### config.mk
export PLATFORM = asap7
export DESIGN_NAME = fixed_point_mult_pipe
export DESIGN_NICKNAME = d
export VERILOG_FILES = /design/src/rtl/fixed_point_pkg.sv /design/src/rtl/fxp_round_sat.sv /design/src/rtl/fixed_point_mult_pipe.sv
export SDC_FILE = /design/constraint.sdc
export NUM_CORES = 2
export LEC_CHECK = 0
export BUFFER_PORTS_ARGS = -buffer_cell BUFx2_ASAP7_75t_R
export CAP_MARGIN = 15
export CORE_AREA = 2 2 33.4 33.6
export CORNER = WC
export CTS_CLUSTER_SIZE = 16
export DETAILED_ROUTE_END_ITERATION = 12
export DIE_AREA = 0 0 35.4 35.6
export PLACE_DENSITY = 0.9
export SLEW_MARGIN = 20
export SYNTH_ARGS = -nofsm -noshare
export SYNTH_HDL_FRONTEND = slang
export SYNTH_SLANG_ARGS = --single-unit
### constraint.sdc
# times in ps, capacitances in fF
create_clock -name clk -period 2130 [get_ports clk]
set_input_delay 426 -clock clk [delete_from_list [all_inputs] [get_ports clk]]
set_output_delay 426 -clock clk [all_outputs]
set_load 1 [all_outputs]
### src/rtl/fixed_point_pkg.sv
// Shared types and constant helpers for the fixed-point multiplier family.
// Products are carried at the widest supported size and sign/zero-extended.
package fixed_point_pkg;

  localparam int MAX_WIDTH = 64;
  localparam int PROD_W    = 2 * MAX_WIDTH;

  typedef struct packed {
    logic              valid;
    logic [PROD_W-1:0] product;
  } stage_t;

  function automatic logic [MAX_WIDTH-1:0] max_code(input int width, input bit sgn);
    logic [MAX_WIDTH-1:0] r;
    r = '0;
    for (int i = 0; i < MAX_WIDTH; i++) begin
      if (i < width) r[i] = 1'b1;
    end
    if (sgn) r[width-1] = 1'b0;
    return r;
  endfunction

  function automatic logic [MAX_WIDTH-1:0] min_code(input int width, input bit sgn);
    logic [MAX_WIDTH-1:0] r;
    r = '0;
    if (sgn) r[width-1] = 1'b1;
    return r;
  endfunction

  // Half an LSB of the scaled result; zero when there are no fractional bits.
  function automatic logic [PROD_W:0] round_const(input int frac);
    logic [PROD_W:0] r;
    r = '0;
    if (frac > 0) r[frac-1] = 1'b1;
    return r;
  endfunction

endpackage

### src/rtl/fxp_round_sat.sv
// Combinational round-half-up, scale by FRAC and saturate/wrap to WIDTH bits.
// Input is a full product already sign- or zero-extended to PROD_W bits.
module fxp_round_sat
  import fixed_point_pkg::*;
#(
  parameter int WIDTH    = 32,
  parameter int FRAC     = 16,
  parameter int SIGNED   = 1,
  parameter int SATURATE = 1
) (
  input  logic [PROD_W-1:0] product,
  output logic [WIDTH-1:0]  res,
  output logic              ovf
);

  localparam logic [PROD_W:0]      RND  = round_const(FRAC);
  localparam logic [MAX_WIDTH-1:0] MAXC = max_code(WIDTH, SIGNED != 0);
  localparam logic [MAX_WIDTH-1:0] MINC = min_code(WIDTH, SIGNED != 0);

  logic [PROD_W:0] ext;
  logic [PROD_W:0] sum;
  logic [PROD_W:0] shifted;
  logic            fits;

  // One guard bit keeps the rounding add from overflowing.
  assign ext = {(SIGNED != 0) && product[PROD_W-1], product};
  assign sum = ext + RND;

  generate
    if (SIGNED != 0) begin : g_signed
      logic [PROD_W-WIDTH+1:0] hi;
      assign shifted = $unsigned($signed(sum) >>> FRAC);
      assign hi      = shifted[PROD_W:WIDTH-1];
      assign fits    = (hi == '0) || (&hi);
    end else begin : g_unsigned
      assign shifted = sum >> FRAC;
      assign fits    = (shifted[PROD_W:WIDTH] == '0);
    end
  endgenerate

  always_comb begin
    ovf = !fits;
    res = shifted[WIDTH-1:0];
    if (!fits && (SATURATE != 0)) begin
      if ((SIGNED != 0) && shifted[PROD_W]) res = MINC[WIDTH-1:0];
      else                                  res = MAXC[WIDTH-1:0];
    end
  end

endmodule

### src/rtl/fixed_point_mult_pipe.sv
// Pipelined Q-format multiplier with rounding, saturation and overflow statistics.
// Latency STAGES cycles, 1 beat/cycle; whole pipe stalls when out_valid && !out_ready.
module fixed_point_mult_pipe
  import fixed_point_pkg::*;
#(
  parameter int WIDTH    = 32,
  parameter int FRAC     = 16,
  parameter int STAGES   = 3,
  parameter int SIGNED   = 1,
  parameter int SATURATE = 1,
  parameter int CNT_W    = 16
) (
  input  logic             clk,
  input  logic             reset,
  input  logic             in_valid,
  output logic             in_ready,
  input  logic [WIDTH-1:0] a,
  input  logic [WIDTH-1:0] b,
  output logic             out_valid,
  input  logic             out_ready,
  output logic [WIDTH-1:0] result,
  output logic             ovf,
  output logic             ovf_sticky,
  output logic [CNT_W-1:0] sat_count,
  input  logic             clr
);

  localparam logic [CNT_W-1:0] CNT_MAX = '1;
  localparam int               NPROD   = STAGES - 2;

  logic              adv;
  logic              op_vld;
  logic [WIDTH-1:0]  a_q;
  logic [WIDTH-1:0]  b_q;
  logic [PROD_W-1:0] prod_c;
  stage_t            fin;
  logic [WIDTH-1:0]  rs_res;
  logic              rs_ovf;

  assign adv      = !out_valid || out_ready;
  assign in_ready = adv;

  always_ff @(posedge clk or negedge reset) begin
    if (!reset) begin
      op_vld <= 1'b0;
      a_q    <= '0;
      b_q    <= '0;
    end else if (adv) begin
      op_vld <= in_valid;
      a_q    <= a;
      b_q    <= b;
    end
  end

  generate
    if (SIGNED != 0) begin : g_smul
      logic signed [2*WIDTH-1:0] ax;
      logic signed [2*WIDTH-1:0] bx;
      logic signed [2*WIDTH-1:0] px;
      assign ax     = {{WIDTH{a_q[WIDTH-1]}}, a_q};
      assign bx     = {{WIDTH{b_q[WIDTH-1]}}, b_q};
      assign px     = ax * bx;
      assign prod_c = PROD_W'(px);
    end else begin : g_umul
      logic [2*WIDTH-1:0] ax;
      logic [2*WIDTH-1:0] bx;
      logic [2*WIDTH-1:0] px;
      assign ax     = {{WIDTH{1'b0}}, a_q};
      assign bx     = {{WIDTH{1'b0}}, b_q};
      assign px     = ax * bx;
      assign prod_c = PROD_W'(px);
    end
  endgenerate

  // Trailing product registers are plain delays so synthesis can retime the multiplier into them.
  generate
    if (NPROD == 0) begin : g_direct
      assign fin = '{valid: op_vld, product: prod_c};
    end else begin : g_pipe
      stage_t pipe [NPROD];
      always_ff @(posedge clk or negedge reset) begin
        if (!reset) begin
          for (int i = 0; i < NPROD; i++) pipe[i] <= '0;
        end else if (adv) begin
          pipe[0] <= '{valid: op_vld, product: prod_c};
          for (int i = 1; i < NPROD; i++) pipe[i] <= pipe[i-1];
        end
      end
      assign fin = pipe[NPROD-1];
    end
  endgenerate

  fxp_round_sat #(
    .WIDTH    (WIDTH),
    .FRAC     (FRAC),
    .SIGNED   (SIGNED),
    .SATURATE (SATURATE)
  ) u_round_sat (
    .product (fin.product),
    .res     (rs_res),
    .ovf     (rs_ovf)
  );

  always_ff @(posedge clk or negedge reset) begin
    if (!reset) begin
      out_valid <= 1'b0;
      result    <= '0;
      ovf       <= 1'b0;
    end else if (adv) begin
      out_valid <= fin.valid;
      result    <= rs_res;
      ovf       <= fin.valid && rs_ovf;
    end
  end

  // clr wins over a same-cycle overflow event, which is then dropped.
  always_ff @(posedge clk or negedge reset) begin
    if (!reset) begin
      ovf_sticky <= 1'b0;
      sat_count  <= '0;
    end else if (clr) begin
      ovf_sticky <= 1'b0;
      sat_count  <= '0;
    end else if (out_valid && out_ready && ovf) begin
      ovf_sticky <= 1'b1;
      if (sat_count != CNT_MAX) sat_count <= sat_count + CNT_W'(1);
    end
  end

endmodule

# Word-level counts from Yosys, hierarchy flattened
# Cells that the tools add are included.
# totals
word_cells	33
output_inout_bits	52
ff_bits	181
# classes
addsub	2
muxes	7
n_mul	1
n_reduce_logical	12
eq_ne	1
# ops
op	n
$logic_not A98 Y1	1
$reduce_and A82 Y1	1
$add A64 B17 Y65 const B	1
$mul A32 B32 Y64	1
$mux W32	2
$mux W16	3
$add A16 B1 Y16 const B	1
$ne A16 B16 Y1 const B	1
$reduce_bool A2 Y1	2
$logic_and A1 B1 Y1	3
$logic_not A1 Y1	2
$logic_or A1 B1 Y1	2
$mux W1	2
$reduce_and A2 Y1	1

# Logic depth before layout (Yosys ltp)
# logic_depth
ltp_word	5
ltp_mapped	36

# Cells and area by module
# Synthesis repeated with hierarchy kept, for this count alone.
# hier_totals
hier_cells	6678
hier_area_um2	716.432
# by_module_without_submodules
mod	instances	seq_area_each_um2	cells_per_inst	area_each_um2
fixed_point_mult_pipe	1	68.613	6018	641.287
fxp_round_sat	1	0.000	660	75.145

# Worst setup path after synthesis
# Ideal clock, no wire load.
# synth_timing
path_kind	register to register
start	register a_q[31]
end	register g_pipe.pipe (netlist bit fin[58])
t_arrival_ps	1787.8
path_slack_ps	308.1
required_ps	2095.9
path_stages_with_launch	37
path_buffers	5
period_less_slack_ps	1821.9
path_cell_list	DFFASRHQNx1 BUFx2 BUFx2 BUFx2 BUFx2 BUFx2 NOR2x1 FAx1 OR3x1 OA21x2 AO21x1 OA222x2 OAI21x1 FAx1 XNOR2x2 XNOR2x2 XNOR2x2 XNOR2x2 FAx1 INVx1 FAx1 INVx1 FAx1 INVx1 FAx1 XOR2x2 AND2x2 AND2x2 NAND2x1 OA211x2 INVx1 OR3x1 OA21x2 OA21x2 AO21x1 XOR2x2 OA21x2
# synth_via
elab_chain_cells	1
# synth_lines
element	line_no	rtl
from (decl)	fixed_point_mult_pipe.sv:33	logic [WIDTH-1:0] a_q;
from (signal assigned)	fixed_point_mult_pipe.sv:46	a_q <= '0;
from (signal assigned)	fixed_point_mult_pipe.sv:50	a_q <= a;
$mul A32 B32 Y64	fixed_point_mult_pipe.sv:62	assign px = ax * bx;
to (decl)	fixed_point_mult_pipe.sv:80	stage_t pipe [NPROD];
# Every way passes these cells.
# A chain may end at the register's enable or synchronous reset.

# Worst setup path after layout
# layout_timing
start	register b_q[11]
end	register g_pipe.pipe (netlist bit fin[46])
# layout_via
elab_chain_cells	1
# layout_lines
element	line_no	rtl
from (decl)	fixed_point_mult_pipe.sv:34	logic [WIDTH-1:0] b_q;
from (signal assigned)	fixed_point_mult_pipe.sv:47	b_q <= '0;
from (signal assigned)	fixed_point_mult_pipe.sv:51	b_q <= b;
$mul A32 B32 Y64	fixed_point_mult_pipe.sv:62	
# Every way passes these cells.

==> metrics list <==
- In this run the tool buffered the top-level ports with 120 buffer cells.
- Clock network latency to the later pin of the worst-skew pair: 126 ps
- A synthesized cell averages 0.1072 um^2.
- Dominant combinational cell family by area after synthesis: adder cells
* Top-area cell type share of the netlist area: 0.3261
- Of the total synthesized cell area, the portion taken by XOR and XNOR cells is 0.09078.
* Maximum single-stage delay on the critical path: 193 ps
* RSZ-0062 raised after global routing: no
- In this run the critical register-to-register path is launched from b_q[11].
- Cells after synthesis: 5,932
- Number of cells on the critical path: 28
* M4 track demand over resource in global routing: 0.05958
- Post-route ant nets: 0
* Critical path origin: b_q[11]
- Number of placement rows: 116
- The min-delay analysis places its worst path in the category reg2reg.
* Antenna cell count: 0
* TNS Setup: 0 ps
* Routability congestion estimate: 0.6297
* Combined global-route utilization of all metal layers: 0.1379
- Die span in x: 35.40 um
- Cell chosen for the clock root: BUFx8_ASAP7_75t_R
* Top cell types by occurrence after synthesis: INVx1_ASAP7_75t_R, NOR2x1_ASAP7_75t_R, FAx1_ASAP7_75t_R, BUFx2_ASAP7_75t_R, XNOR2x2_ASAP7_75t_R
- F_max: 0.5384 GHz
* Number of setup violations in the final report: 0
- Synth unique cells: 38
- Worst reg-to-reg setup slack: 273 ps
- Count of cells resized by post-cts repair: 0
- TritonCTS built the clock tree.
* Cell family with most CP delay: adder cells
- Die Outline Area: 1260 um^2
* Count of max-cap constraint violations: 0
- Wl on M2: 3489 um
- Number of warnings reported in the yosys synthesis log: 1
- In the routed design, unresolved DRC markers number 0.
* Average routed wire per standard cell: 2.250 um
* M3 demand-to-capacity share in global routing: 0.2904
- Data arrival time of the critical path: 1941 ps
- Global-route track usage on M2: 0.3027
* Most repeated cell in the gate-level netlist after synthesis: INVx1_ASAP7_75t_R
- Reg-to-reg critical path endpoint: fin[46]
* Wire length reported by the detailed router: 14,280 um
- In this run, post-CTS hold repair placed 0 buffers.
- Total grt overflow: 0
- Final critical delay including setup and external delays: 1857 ps
- Tightest Pin Transition: 281.1 ps
- In the final design database the tool counted 7,128 nets.
- Detail-routed via count per cell: 7.104
- Netlist Area Pre-Place: 636.0 um^2
* Most used routing layer in global routing: M2
- The total area inside the core boundary comes to 980.9 um^2.
- The worst setup path is captured at a flop.
- Critical Path End: fin[46]
* Master of the slowest instance on the critical path: DFFASRHQNx1_ASAP7_75t_R
- Detailed placement finished with a half-perimeter wire length of 11,450 um.
- The clock drives 166 sinks.
* Critical path start-end classification: reg2reg
* Clock transition at path regs: 22 ps
- Critical path startpoint category: flop
- The biggest area contributor in the post-synthesis netlist is FAx1_ASAP7_75t_R.
- Number of global-route vias before repair: 44,590
- Final max-slew violation count: 0
* Part of the Yosys area used for sequential elements: 0.09894
- Fraction of the cycle the final worst path needs: 0.8720
* Clk_skew: 14.79 ps
* Initial detailed-routing violation count: 1,355
- Crit path top cell by count: FAx1_ASAP7_75t_R
- Main synth FF type: DFFASRHQNx1_ASAP7_75t_R
* Pre-antenna DRT Iters: 5
- Summed over all nets, wire length on M3 after detailed routing comes to 7309 um.
- Starting density of the core: 0.6484
* R2R cell count: 28
- In the final layout, the share of cells above drive strength 1 is 0.1932.
* Area growth, synth to finish: 3.576%
- Total length of routed M4 wires: 3110 um
- FF+latch count, synth: 166
- The clock tree synthesis step divided the H-tree into 4 levels.
- By area the synthesized netlist is led by FAx1_ASAP7_75t_R, NOR2x1_ASAP7_75t_R, INVx1_ASAP7_75t_R.
* Number of setup buffers added after CTS: 0
* Simple-gate share of the synthesized area: 0.2251
* Run status: complete, no violations
- Entering global routing, the biggest net connects 86 pins.
- Measured against its own limit, the worst slew margin works out to 0.1217.
* Compound-Gate Fraction of Synth Area: 0.06226
- Critical path required time: 2214 ps
- Of the total synthesized cell area, the portion taken by full adders, half adders and majority gates is 0.3525.
- Asr flop ratio synth: 1.000
- The final count of hold timing violations was 0.
* Wire length of the first global-routing pass: 22,770 um
* Crit path buf inv count: 8
- Maximum count of clock buffers along a single path: 2
- The floorplan step set the die height to 35.60 um.
- I/O pin cnt: 121
* Detailed-route via count: 45,090
* CTS buffer count: 17
- Crit-path max FO: 24
-- final cells by class --
| type | instances | area, um^2 |
|---|---|---|
| Multi-Input combinational cell | 3501 | 464.7 |
| Clock buffer | 21 | 5.963 |
| Timing Repair Buffer | 246 | 22.22 |
| Tap cell | 291 | 8.486 |
| Inverter | 1945 | 85.13 |
| Sequential cell | 166 | 62.93 |
| Tie cell | 166 | 7.261 |
| Clock inverter | 11 | 2.070 |
| Fill cell | 3823 | 322.2 |
-- layer usage --
layer	vias up	share of wire
M2	25170	0.24
M4	398	0.22
M1	14430	-
M3	5038	0.51
M7	-	0.00035
M6	4	0.0039
M5	49	0.022
-- metrics by stage --
| step | std cells | area [um^2] | worst slack (ps) | utilization | hold WS [ps] |
|---|---|---|---|---|---|
| after global routing | 6347 | 658.8 | 259.6 | 0.6716 | 85.73 |
| after detailed placement | 6295 | 647.9 | 314.6 | 0.6604 | 84.05 |
| after global placement | 6289 | 647.2 | 343.9 | 0.6598 | 83.11 |
| final | 6347 | 658.8 | 272.6 | 0.6716 | 83.22 |
| after floorplan | 6097 | 643.3 | 308.1 | - | 79.09 |
| after CTS | 6327 | 655.9 | 311.2 | 0.6686 | 82.13 |
-- placed cells by master (no fill, tap or decap), types with 10 or more instances in the layout --
master	netlist	routed
DFFASRHQNx1_ASAP7_75t_R	166	166
AOI21x1_ASAP7_75t_R	43	43
XNOR2x2_ASAP7_75t_R	243	243
BUFx6f_ASAP7_75t_R	0	15
OR3x1_ASAP7_75t_R	83	83
TIEHIx1_ASAP7_75t_R	1	166
BUFx3_ASAP7_75t_R	2	20
INVx1_ASAP7_75t_R	1945	1943
OA211x2_ASAP7_75t_R	43	43
OR5x1_ASAP7_75t_R	10	10
AO21x1_ASAP7_75t_R	147	146
AND4x1_ASAP7_75t_R	10	10
XOR2x2_ASAP7_75t_R	117	117
BUFx5_ASAP7_75t_R	0	33
BUFx2_ASAP7_75t_R	317	167
NAND2x1_ASAP7_75t_R	84	84
FAx1_ASAP7_75t_R	1016	1016
NOR2x1_ASAP7_75t_R	1081	1081
OR4x1_ASAP7_75t_R	36	36
BUFx16f_ASAP7_75t_R	0	18
OA21x2_ASAP7_75t_R	82	82
OAI21x1_ASAP7_75t_R	34	34
AND2x2_ASAP7_75t_R	119	119
AND3x1_ASAP7_75t_R	43	43
OR2x2_ASAP7_75t_R	147	147
MAJx2_ASAP7_75t_R	128	128
-- flip-flops by register name (all words and copies together), names as in the netlist --
signal and count:
a_q 32, b_q 32, fin 50, op_vld 1
out_valid 1, ovf 1, ovf_sticky 1, result 32
sat_count 16
-- worst min-delay path by stage --
stage	slack (ps)	endpoint	startpoint	cells after the start
after floorplan	79	result[31]	result[31]	1
after global placement	83	result[31]	result[31]	1
after detailed placement	84	result[31]	result[31]	1
after CTS	82	out_valid	fin[128]	1
after global routing	86	result[16]	result[16]	1
final	83	result[16]	result[16]	1
-- worst reg2reg max path, delay by kind of cell (launching register included) --
kind | cells | stage delay (ps)
fa+ha+maj | 9 | 758
compound gates | 5 | 184
buf+inv | 8 | 377
flops | 1 | 193
simple gates | 5 | 255
xor+xnor | 1 | 51
-- kinds of logic after synthesis --
family                   Yosys count
AO/OA/AOI/OAI                    377
XOR/XNOR                         360
adder cells (fa/ha/maj)         1144
buffers and inverters           2264
flip-flops                       166
other                              1
AND/OR/NAND/NOR                 1620
Power is not shown: default switching activity piles up to over one toggle a cycle in this logic, so the estimate is an artifact.
